File: src/rtl/mdu_pkg.sv
//==============================================================================
// Module : mdu_pkg
// Brief  : Shared types and constants for the MDU issue/scoreboard logic.
// Rev    : 1.0 - initial release
//==============================================================================
`default_nettype none

package mdu_pkg;

    typedef enum logic [1:0] {
        IDLE   = 2'd0,
        ISSUE  = 2'd1,
        WAIT   = 2'd2,
        RETIRE = 2'd3
    } lop_state_t;

    localparam logic [4:0] REG_X0          = 5'd0;
    localparam int         DEFAULT_TIMEOUT = 64;

endpackage

`default_nettype wire

File: src/rtl/longop_scoreboard.sv
//==============================================================================
// Module : longop_scoreboard
// Brief  : Single-entry MDU issue controller, hazard scoreboard and shared
//          register-file write-port arbiter.
// Rev    : 1.0 - initial release
//==============================================================================
`default_nettype none

module longop_scoreboard
    import mdu_pkg::*;
#(
    parameter int TIMEOUT = DEFAULT_TIMEOUT
) (
    input  logic        CLK,
    input  logic        rst_n,
    input  logic        id_valid,
    input  logic        id_longop,
    input  logic        id_uses_rs1,
    input  logic        id_uses_rs2,
    input  logic        id_regwrite,
    input  logic [4:0]  id_rs1,
    input  logic [4:0]  id_rs2,
    input  logic [4:0]  id_rd,
    input  logic        flush_d,
    output logic        mdu_start,
    input  logic        mdu_done,
    input  logic [31:0] mdu_result,
    input  logic        pipe_regwrite,
    input  logic [4:0]  pipe_rd,
    input  logic [31:0] pipe_result,
    output logic        rf_we,
    output logic [4:0]  rf_wa,
    output logic [31:0] rf_wd,
    output logic        stall_d,
    output logic        busy,
    output logic        err
);

    localparam int                c_WD_W    = (TIMEOUT > 1) ? $clog2(TIMEOUT) : 1;
    localparam logic [c_WD_W-1:0] c_WD_LAST = c_WD_W'(TIMEOUT - 1);

    lop_state_t        r_state;
    logic [4:0]        r_pend_rd;
    logic [31:0]       r_res_q;
    logic [c_WD_W-1:0] r_wd_cnt;
    logic              r_mdu_start;
    logic              r_err;

    logic w_accept;
    logic w_busy;
    logic w_retire;
    logic w_pend_live;
    logic w_hazard;
    logic w_struct;

    assign w_accept    = id_valid && id_longop && !flush_d;
    assign w_busy      = (r_state != IDLE);
    assign w_retire    = (r_state == RETIRE);
    assign w_pend_live = w_busy && (r_pend_rd != REG_X0);

    // A pending x0 destination never blocks readers or writers of x0.
    assign w_hazard = w_pend_live && id_valid &&
                      ((id_uses_rs1 && (id_rs1 == r_pend_rd)) ||
                       (id_uses_rs2 && (id_rs2 == r_pend_rd)) ||
                       (id_regwrite && (id_rd  == r_pend_rd)));
    assign w_struct = id_valid && id_longop && w_busy;

    assign stall_d = !flush_d && (w_hazard || w_struct || w_retire);

    always_ff @(posedge CLK or negedge rst_n) begin
        if (!rst_n) begin
            r_state     <= IDLE;
            r_pend_rd   <= REG_X0;
            r_res_q     <= 32'd0;
            r_wd_cnt    <= '0;
            r_mdu_start <= 1'b0;
            r_err       <= 1'b0;
        end else begin
            r_mdu_start <= 1'b0;
            case (r_state)
                IDLE: begin
                    if (w_accept) begin
                        r_state     <= ISSUE;
                        r_pend_rd   <= id_rd;
                        r_mdu_start <= 1'b1;
                    end
                end
                ISSUE: begin
                    if (mdu_done) begin
                        r_res_q <= mdu_result;
                        r_state <= (r_pend_rd == REG_X0) ? IDLE : RETIRE;
                    end else begin
                        r_state  <= WAIT;
                        r_wd_cnt <= '0;
                    end
                end
                WAIT: begin
                    // A done arriving on the final watchdog cycle still wins.
                    if (mdu_done) begin
                        r_res_q <= mdu_result;
                        r_state <= (r_pend_rd == REG_X0) ? IDLE : RETIRE;
                    end else if (r_wd_cnt == c_WD_LAST) begin
                        r_err   <= 1'b1;
                        r_state <= IDLE;
                    end else begin
                        r_wd_cnt <= r_wd_cnt + 1'b1;
                    end
                end
                RETIRE: begin
                    if (!pipe_regwrite) begin
                        r_state <= IDLE;
                    end
                end
                default: r_state <= IDLE;
            endcase
        end
    end

    // WB traffic owns the port; the MDU result slips in on the first free cycle.
    assign rf_we = pipe_regwrite | (w_retire & !pipe_regwrite);
    assign rf_wa = pipe_regwrite ? pipe_rd     : r_pend_rd;
    assign rf_wd = pipe_regwrite ? pipe_result : r_res_q;

    assign mdu_start = r_mdu_start;
    assign busy      = w_busy;
    assign err       = r_err;

endmodule

`default_nettype wire
File: config.mk
export PLATFORM = asap7
export DESIGN_NAME = longop_scoreboard
export DESIGN_NICKNAME = d
export VERILOG_FILES = /design/src/rtl/mdu_pkg.sv /design/src/rtl/longop_scoreboard.sv
export SDC_FILE = /design/constraint.sdc
export NUM_CORES = 1
export LEC_CHECK = 0
export BUFFER_PORTS_ARGS = -buffer_cell BUFx2_ASAP7_75t_R
export CAP_MARGIN = 10
export CORE_MARGIN = 1
export CORE_UTILIZATION = 54
export CORNER = WC
export DETAILED_ROUTE_END_ITERATION = 7
export HOLD_SLACK_MARGIN = 15.0
export PLACE_DENSITY = 0.95
export SLEW_MARGIN = 30
export SYNTH_ARGS = -nofsm -noshare
export SYNTH_HDL_FRONTEND = slang
export SYNTH_SLANG_ARGS = --single-unit
File: constraint.sdc
# times in ps, capacitances in fF
create_clock -name CLK -period 740 [get_ports CLK]
set_input_delay 37 -clock CLK [delete_from_list [all_inputs] [get_ports CLK]]
set_output_delay 37 -clock CLK [all_outputs]
set_load 1 [all_outputs]
==> impl_metrics.ini, run 1 <==
[route]
drt-vias-per-instance = 6.78
drt_wl_total_um = 1360
drt_drc_violations_left = 0
vias = 4317
wire_per_inst_um = 2.14
drtIter0Drc = 99
ant_nets = 0
dr.pass1.iters = 4

[timing]
rsz0062_at_grt = no
tns_ps = 0
min_period_over_period_pct = 69.9
worst_hold_slack_ps = 15.8
fin_ws_ps = 222
setup_viol_count_final = 0
hold_violations = 0
max_freq_mhz = 1930
fin_skew_ps = 9.95
worst_pin_slew_ps = 202
relSlewSlack_pct = 36.9
period_needed_ps = 518
maxSlewViolCount = 0

[clocking]
ctsResizeCount = 0
htreeDepth = 2
cts_tree = built
numCtsBuffers = 5
clock_latency_ps = 87
clock_path_buffers = 2
cts_sinks = 47
cts-root-buf = BUFx2
clkTransAtPathRegs_ps = 78

[setup_path]
path_cells = XOR2x2 > OA211x2 > AO32x1 > OA211x2 > BUFx2
worstPathArrival_ps = 481
slowest_stage = DFFASRHQNx1
end_kind = primary output
worst_setup_path_start_kind = register
worstPathRequired_ps = 703
reg2reg_from = r_state[0]
critPathMaxStageDelay_ps = 147
startpoint = r_pend_rd[4]
path_common_cell = OA211x2
critPathKind = register to primary output
path_max_fanout = 6

[yosys]
ys_ff_latch = 47
synth_top_area_share_pct = 41.9
synthAdderAreaFrac_pct = 0.617
synth_cell_type_count = 30
avgSynthCellArea_um2 = 0.134
yosysWarnings = 1
syn_inst = 317
syn_area_um2 = 42.6
synth_compound_area_share_pct = 22.0
synth-xor-area-share_pct = 4.90
synth-seq-area-share_pct = 41.9
synth_top_flop_cell = DFFASRHQNx1
synth-simple-area-share_pct = 24.0
synth_comb_area_leader = simple AND/OR/NAND/NOR gates
ys_async_sr_fraction_pct = 100
synthTopCellsByArea = DFFASRHQNx1 (42%), AO21x1 (16%), NOR2x1 (15%)
synth_top_cell_by_area = DFFASRHQNx1

[pwr]
switching_share_pct = 39.5
ir_drop_mv = 1.80
cellPowerDensity_mw_per_mm2 = 5660
p_leak_uw = 0.610
power_frac_comb_pct = 53.0
p_int_uw = 213
clock_power_share_pct = 8.9
seqPwrFrac_pct = 38.1
p_switching_uw = 140

[global_route]
track_usage_pct = 12.8
grt_first_pass_wirelength_um = 1970
grt_pass1_vias = 3951
overflow = 0
grt_max_degree = 34

[layout]
drive_above_1_share_pct = 48.7
fillers = 276
fin_area_um2 = 62.4
fin_util_pct = 82.1
final_cell_mix = BUFx2 (228), AO21x1 (77), NOR2x1 (75), DFFASRHQNx1 (47), TIEHIx1 (47)
antenna_cells = 0
layout_commonest_cell = BUFx2
layout-area-overhead-vs-synth_pct = 46.6
fin_nets = 666

[die]
die_h_um = 10.9
io_pins = 136
core_area_um2 = 76.0
initial_core_util_pct = 56.0
rows = 32
fp.dieW_um = 10.9
die_area_um2 = 118

[outcome]
outcome = completed

[hold_path]
hp-class = input pin to register
hp-start = mdu_result[19]

[placement]
gp_congestion = 0.507
port-buffer-count = 135
placed_area_um2 = 55.0
place_ws_ps = 231
dp_hpwl_um = 787

[flow_run]
maxCapViolations = 0
-- path summary, 6_finish.rpt --
kind                               end  slack (ps)  cells past startpoint
max in group asynchronous  r_res_q[26]         636                      4
setup / recovery               stall_d         222                      5
hold / removal             r_res_q[19]          16                      4
hold reg to reg                    err          82                      1
min in group asynchronous  r_res_q[30]          25                      4
setup reg to reg           r_res_q[17]         259                      5
-- state kept, by name, indices dropped and copies added (netlist names) --
name and count:
r_wd_cnt 6, err 1, r_pend_rd 5, r_state 2, r_res_q 32, mdu_start 1
-- layer usage --
metal  wire length [µm]  global-route usage, %  vias to the layer above
M1                    -                      -                     1516
M2                  387                   27.5                     2175
M3                  693                   26.9                      536
M4                  205                   3.54                       90
M5                   76                   4.51                        0
M6                    0                      0                        0
M7                    0                      0                        -
-- per-stage QoR --
stage / total power, µW / cells
2_1_floorplan: 272 / 363
3_5_place_dp: 302 / 541
3_3_place_gp: 295 / 539
6_report: 353 / 637
4_1_cts: 337 / 630
5_1_grt: 362 / 637
-- synth_stat cells (2+ instances only) --
cell,count
XOR2x2,9
BUFx3,4
OA21x2,5
AND2x2,4
NOR2x1,75
NAND2x1,11
OA211x2,7
AOI21x1,3
MAJx2,2
AND5x1,4
OR4x2,3
OR3x1,4
AO21x1,77
XNOR2x2,4
DFFASRHQNx1,47
INVx1,14
BUFx2,21
OAI21x1,6
OR2x2,6
-- cells by family after synthesis --
kind of cell	after synthesis
AND/OR/NAND/NOR	113
XOR/XNOR	13
buffers and inverters	41
adder cells (fa/ha/maj)	2
AO/OA/AOI/OAI	100
flip-flops	47
other	1
-- worst max-delay path, delay by kind of cell (launching register included) --
kind                   cells  cell delay [ps]
AO/OA/AOI/OAI              3              153
flip-flops                 1              147
XOR/XNOR                   1               62
buffers and inverters      1               33
-- final cells by class --
class | instances | area (µm²) | share of cell area [%]
multi-input combinational | 228 | 21.9 | 35.2
sequential | 47 | 17.8 | 28.6
timing repair buffer | 229 | 17.4 | 27.8
tie | 47 | 2.06 | 3.29
tap | 64 | 1.87 | 2.99
inverter | 14 | 0.612 | 0.981
clock buffer | 6 | 0.569 | 0.911
clock inverter | 2 | 0.175 | 0.280
-- power groups by stage --
stage                     Sequential [µW]  Clock (µW)  Combinational (µW)
after floorplan                       121           0                 152
after global placement                132           0                 163
after detailed placement              133           0                 169
after CTS                             131        31.0                 175
after global routing                  135        32.9                 194
final                                 135        31.4                 188
-- timing repair --
item                       4_1_cts  5_1_grt
hold endpoints to repair        58        5
setup buffers                    0        0
setup endpoints to repair        0        0
hold buffers                    81        5
No activity file was read; power rests on OpenSTA's default activity.
==> inputs of run 2 (changes only) <==
--- a/config.mk
+++ b/config.mk
@@ -8,11 +8,11 @@
 export BUFFER_PORTS_ARGS = -buffer_cell BUFx2_ASAP7_75t_R
 export CAP_MARGIN = 10
 export CORE_MARGIN = 1
-export CORE_UTILIZATION = 54
+export CORE_UTILIZATION = 50
 export CORNER = WC
 export DETAILED_ROUTE_END_ITERATION = 7
 export HOLD_SLACK_MARGIN = 15.0
-export PLACE_DENSITY = 0.95
+export PLACE_DENSITY = 0.93
 export SLEW_MARGIN = 30
 export SYNTH_ARGS = -nofsm -noshare
 export SYNTH_HDL_FRONTEND = slang
==> constraint.sdc (replaced) <==
# times in ps, capacitances in fF
create_clock -name CLK -period 505 [get_ports CLK]
set_input_delay 25.25 -clock CLK [delete_from_list [all_inputs] [get_ports CLK]]
set_output_delay 25.25 -clock CLK [all_outputs]
set_load 1 [all_outputs]
==> impl_metrics.ini, run 2 (synthesized netlist as in run 1, its figures left out) <==
[timing]
setup_viol_count_final = 0
worst_hold_slack_ps = 18.3
period_needed_ps = 482
relSlewSlack_pct = 49.1
hold_violations = 0
max_freq_mhz = 2080
rsz0062_at_grt = no
min_period_over_period_pct = 95.4
worst_pin_slew_ps = 163
fin_skew_ps = 11.1
maxSlewViolCount = 0
tns_ps = 0

[clocking]
clock_latency_ps = 86
cts_tree = built
cts_sinks = 47
clock_path_buffers = 2
numCtsBuffers = 5
clkTransAtPathRegs_ps = 67
htreeDepth = 2
cts-root-buf = BUFx2

[layout]
regMostFlops = r_res_q
fin_nets = 697
final_cell_mix = BUFx2 (258), AO21x1 (77), NOR2x1 (75), DFFASRHQNx1 (47), TIEHIx1 (47)
drive_above_1_share_pct = 51.3
largest_reg_flops = 32
fillers = 363
layout-area-overhead-vs-synth_pct = 50.8
reg.largest.list = r_res_q x32, r_wd_cnt x6, r_pend_rd x5
antenna_cells = 0
layout_commonest_cell = BUFx2

[route]
drtIter0Drc = 97
wl_m3_um = 578
vias = 4104
drt-vias-per-instance = 6.13
dr.pass1.iters = 2
ant_nets = 0
wl_m2_um = 371
drt_wl_total_um = 1170
wl_m4_um = 170
drt_drc_violations_left = 0
wire_per_inst_um = 1.75

[setup_path]
worstPathArrival_ps = 456
worst_setup_path_start_kind = register
worstPathRequired_ps = 480
end_kind = primary output
critPathKind = register to primary output
slowest_stage = DFFASRHQNx1
path_max_fanout = 6
path_cells = XOR2x2 > AND5x1 > AO32x1 > OA211x2 > BUFx2
critPathMaxStageDelay_ps = 147

[die]
fp.dieW_um = 11.2
die_area_um2 = 126
die_h_um = 11.2
initial_core_util_pct = 52.0
io_pins = 136
rows = 33
core_area_um2 = 81.8

[hold_path]
hp-class = input pin to register

[outcome]
outcome = completed

[pwr]
cellPowerDensity_mw_per_mm2 = 8460
p_leak_uw = 0.628
ir_drop_mv = 2.52

[global_route]
track_usage_pct = 11.4
use_m3_pct = 24.2
grt_first_pass_wirelength_um = 1860
grtUsagem4_pct = 4.00
grt_max_degree = 37
overflow = 0
use_m2_pct = 23.7
grt_pass1_vias = 3933
busiest_layer = M3

[placement]
gp_congestion = 0.529
port-buffer-count = 135
dp_hpwl_um = 759

[flow_run]
maxCapViolations = 0
==> run 2: changes by cell type in the layout (fill, tap and decap cells not counted), sizes merged <==
cell  change
BUF      +30
INV       +1
==> run 2: path summary, 6_finish.rpt <==
path                       cells past startpoint           end  slack, ps          from
max                                            5       stall_d         23  r_pend_rd[1]
min                                            4  r_pend_rd[0]         18      id_rd[0]
max reg2reg                                    5    r_res_q[8]         74    r_state[1]
min reg2reg                                    1           err         80           err
max in group asynchronous                      5   r_res_q[28]        408         rst_n
min in group asynchronous                      5    r_res_q[5]         28         rst_n
==> run 2: stage by stage <==
stage                     util (%)  instance area, µm²  power (µW)  setup slack (ps)  cells
after floorplan                  -                44.6         399              98.9    363
after global placement        67.2                54.9         436               119    544
after detailed placement      67.2                55.0         443               111    544
after CTS                     77.9                63.7         530              9.47    664
after global routing          78.5                64.2         561              10.7    670
final                         78.5                64.2         543              23.4    670
==> run 2: where the power goes <==
group	switching [µW]	total, µW	leakage [µW]	internal, µW
sequential	44.3	190	0.111	145
combinational	130	313	0.509	182
clock	29.8	40.2	0.00825	10.4
==> run 2: area by class of cell <==
class | count | area (µm²) | share of cell area (%)
Sequential cell | 47 | 17.8 | 27.8
Timing Repair Buffer | 260 | 19.2 | 30.0
Tie cell | 47 | 2.06 | 3.20
Inverter | 14 | 0.612 | 0.954
Clock inverter | 3 | 0.233 | 0.363
Multi-Input combinational cell | 228 | 21.9 | 34.2
Clock buffer | 5 | 0.365 | 0.568
Tap cell | 66 | 1.92 | 3.00
==> run 2: per-layer routing <==
layer	vias to the layer above	share of wire (%)
M1	1578	-
M2	2142	32
M3	321	49
M4	63	14
M5	0	4.5
M6	0	0
M7	-	0
==> run 2: worst max-delay path: cells and delay by family, from the launching register on <==
family                    cells  cell delay [ps]
and+or+nand+nor               1               53
buffers and inverters         1               28
xor gates and xnor gates      1               67
DFF                           1              147
AOI/OAI and AO/OA             2               77
==> run 2: repair_timing <==
item,in CTS,in global routing
gates resized for setup,0,0
setup endpoints to repair,0,1
hold buffers,112,3
endpoints found under the hold margin,76,5
setup buffers,0,3
==> inputs of run 3 (changes only) <==
--- a/config.mk
+++ b/config.mk
@@ -8,11 +8,12 @@
 export BUFFER_PORTS_ARGS = -buffer_cell BUFx2_ASAP7_75t_R
 export CAP_MARGIN = 10
 export CORE_MARGIN = 1
-export CORE_UTILIZATION = 50
+export CORE_UTILIZATION = 51
 export CORNER = WC
+export CTS_BUF_LIST = BUFx8_ASAP7_75t_R
 export DETAILED_ROUTE_END_ITERATION = 7
 export HOLD_SLACK_MARGIN = 15.0
-export PLACE_DENSITY = 0.93
+export PLACE_DENSITY = 0.94
 export SLEW_MARGIN = 30
 export SYNTH_ARGS = -nofsm -noshare
 export SYNTH_HDL_FRONTEND = slang
==> impl_metrics.ini, run 3 (synthesized netlist as in run 1, its figures left out) <==
[die]
die_h_um = 11.1
core_area_um2 = 80.8
io_pins = 136
die_area_um2 = 124
initial_core_util_pct = 52.7
rows = 33
fp.dieW_um = 11.1

[layout]
fin_nets = 650
reg.largest.list = r_res_q x32, r_wd_cnt x6, r_pend_rd x5
final_cell_mix = BUFx2 (207), AO21x1 (77), NOR2x1 (75), DFFASRHQNx1 (47), TIEHIx1 (47)
layout-area-overhead-vs-synth_pct = 44.1
fin_util_pct = 75.9
fin_area_um2 = 61.3
regMostFlops = r_res_q
antenna_cells = 0
largest_reg_flops = 32
drive_above_1_share_pct = 47.2
layout_commonest_cell = BUFx2

[timing]
max_freq_mhz = 2140
hold_violations = 0
setup_viol_count_final = 0
period_needed_ps = 466
rsz0062_at_grt = no
maxSlewViolCount = 0
tns_ps = 0
min_period_over_period_pct = 92.3
fin_skew_ps = 3.21
worst_pin_slew_ps = 171
relSlewSlack_pct = 46.7

[route]
dr.pass1.iters = 3
drt_wl_total_um = 1050
drt-vias-per-instance = 6.14
wire_per_inst_um = 1.69
wl_m3_um = 521
wl_m2_um = 335
drtIter0Drc = 69
routed.top_layer = M5
vias = 3826
wl_m4_um = 153
drt_drc_violations_left = 0
ant_nets = 0

[hold_path]
hp-start = id_rd[0]
holdPathEnd = r_pend_rd[0]
hold_depth = 3
hp-class = input pin to register

[placement]
port-buffer-count = 135
gp_congestion = 0.519
placed_area_um2 = 54.9
dp_hpwl_um = 763

[global_route]
overflow = 0
track_usage_pct = 10.4
grt_max_degree = 38
grt_pass1_vias = 3761
grt_first_pass_wirelength_um = 1680

[setup_path]
worstPathArrival_ps = 441
end_kind = primary output
worstReg2RegEnd = r_wd_cnt[4]
r2r_cells = 4
worstPathRequired_ps = 480
path_max_fanout = 6
worst_setup_path_start_kind = register
ff2ff_setup_slack_ps = 105
startpoint = r_pend_rd[4]
reg2reg_from = r_wd_cnt[0]
critPathKind = register to primary output

[clocking]
htreeDepth = 2
ctsResizeCount = 0
cts_sinks = 47
clock_latency_ps = 68
cts_tree = built
cts-root-buf = BUFx8
clkTransAtPathRegs_ps = 25
numCtsBuffers = 5
clock_path_buffers = 2

[pwr]
cellPowerDensity_mw_per_mm2 = 8380
power.total_uw = 514
p_leak_uw = 0.591
ir_drop_mv = 2.76

[flow_run]
maxCapViolations = 0

[outcome]
outcome = completed
## run 3: layer usage
layer | GRT usage, % | vias to the layer above
M1 | - | 1484
M5 | 2.85 | 0
M7 | 0 | -
M3 | 21.9 | 293
M4 | 4.02 | 60
M6 | 0 | 0
M2 | 21.9 | 1989
## run 3: worst max-delay path: stages (launching register included)
cell and delay (ps):
DFFASRHQNx1 131, XOR2x2 59, OA211x2 55, AO32x1 46, OA211x2 48, BUFx2 33
## run 3: what timing repair did
item | 4_1_cts | 5_1_grt
setup buffers | 0 | 0
endpoints found under the hold margin | 74 | 3
hold buffers | 68 | 3
## run 3: power breakdown
group	leakage (µW)	switching [µW]	internal, µW
Combinational	0.457	115	145
Clock	0.0230	29.6	33.4
Sequential	0.111	44.3	146
## run 3: final cells by class
| type | instances | area, µm² |
|---|---|---|
| Multi-Input combinational cell | 228 | 21.9 |
| Fill cell | 372 | 19.5 |
| Sequential cell | 47 | 17.8 |
| Timing Repair Buffer | 213 | 15.7 |
| Tie cell | 47 | 2.06 |
| Tap cell | 66 | 1.92 |
| Clock buffer | 6 | 1.05 |
| Inverter | 14 | 0.612 |
| Clock inverter | 2 | 0.190 |
## run 3: worst max-delay path by stage
| stage | slack (ps) | endpoint | cells past startpoint |
|---|---|---|---|
| after global routing | 29 | stall_d | 5 |
| after floorplan | 99 | r_wd_cnt[4] | 5 |
| after detailed placement | 110 | r_wd_cnt[4] | 4 |
| final | 39 | stall_d | 5 |
| after CTS | 38 | stall_d | 5 |
| after global placement | 119 | r_wd_cnt[4] | 4 |
## run 3: per-stage QoR
stage / worst slack [ps] / cells / hold WS [ps]
2_1_floorplan: 98.9 / 363 / -3.00
3_3_place_gp: 119 / 544 / 61.4
3_5_place_dp: 110 / 544 / 62.1
4_1_cts: 37.7 / 620 / 15.2
5_1_grt: 29.4 / 623 / 15.5
6_report: 38.7 / 623 / 17.7
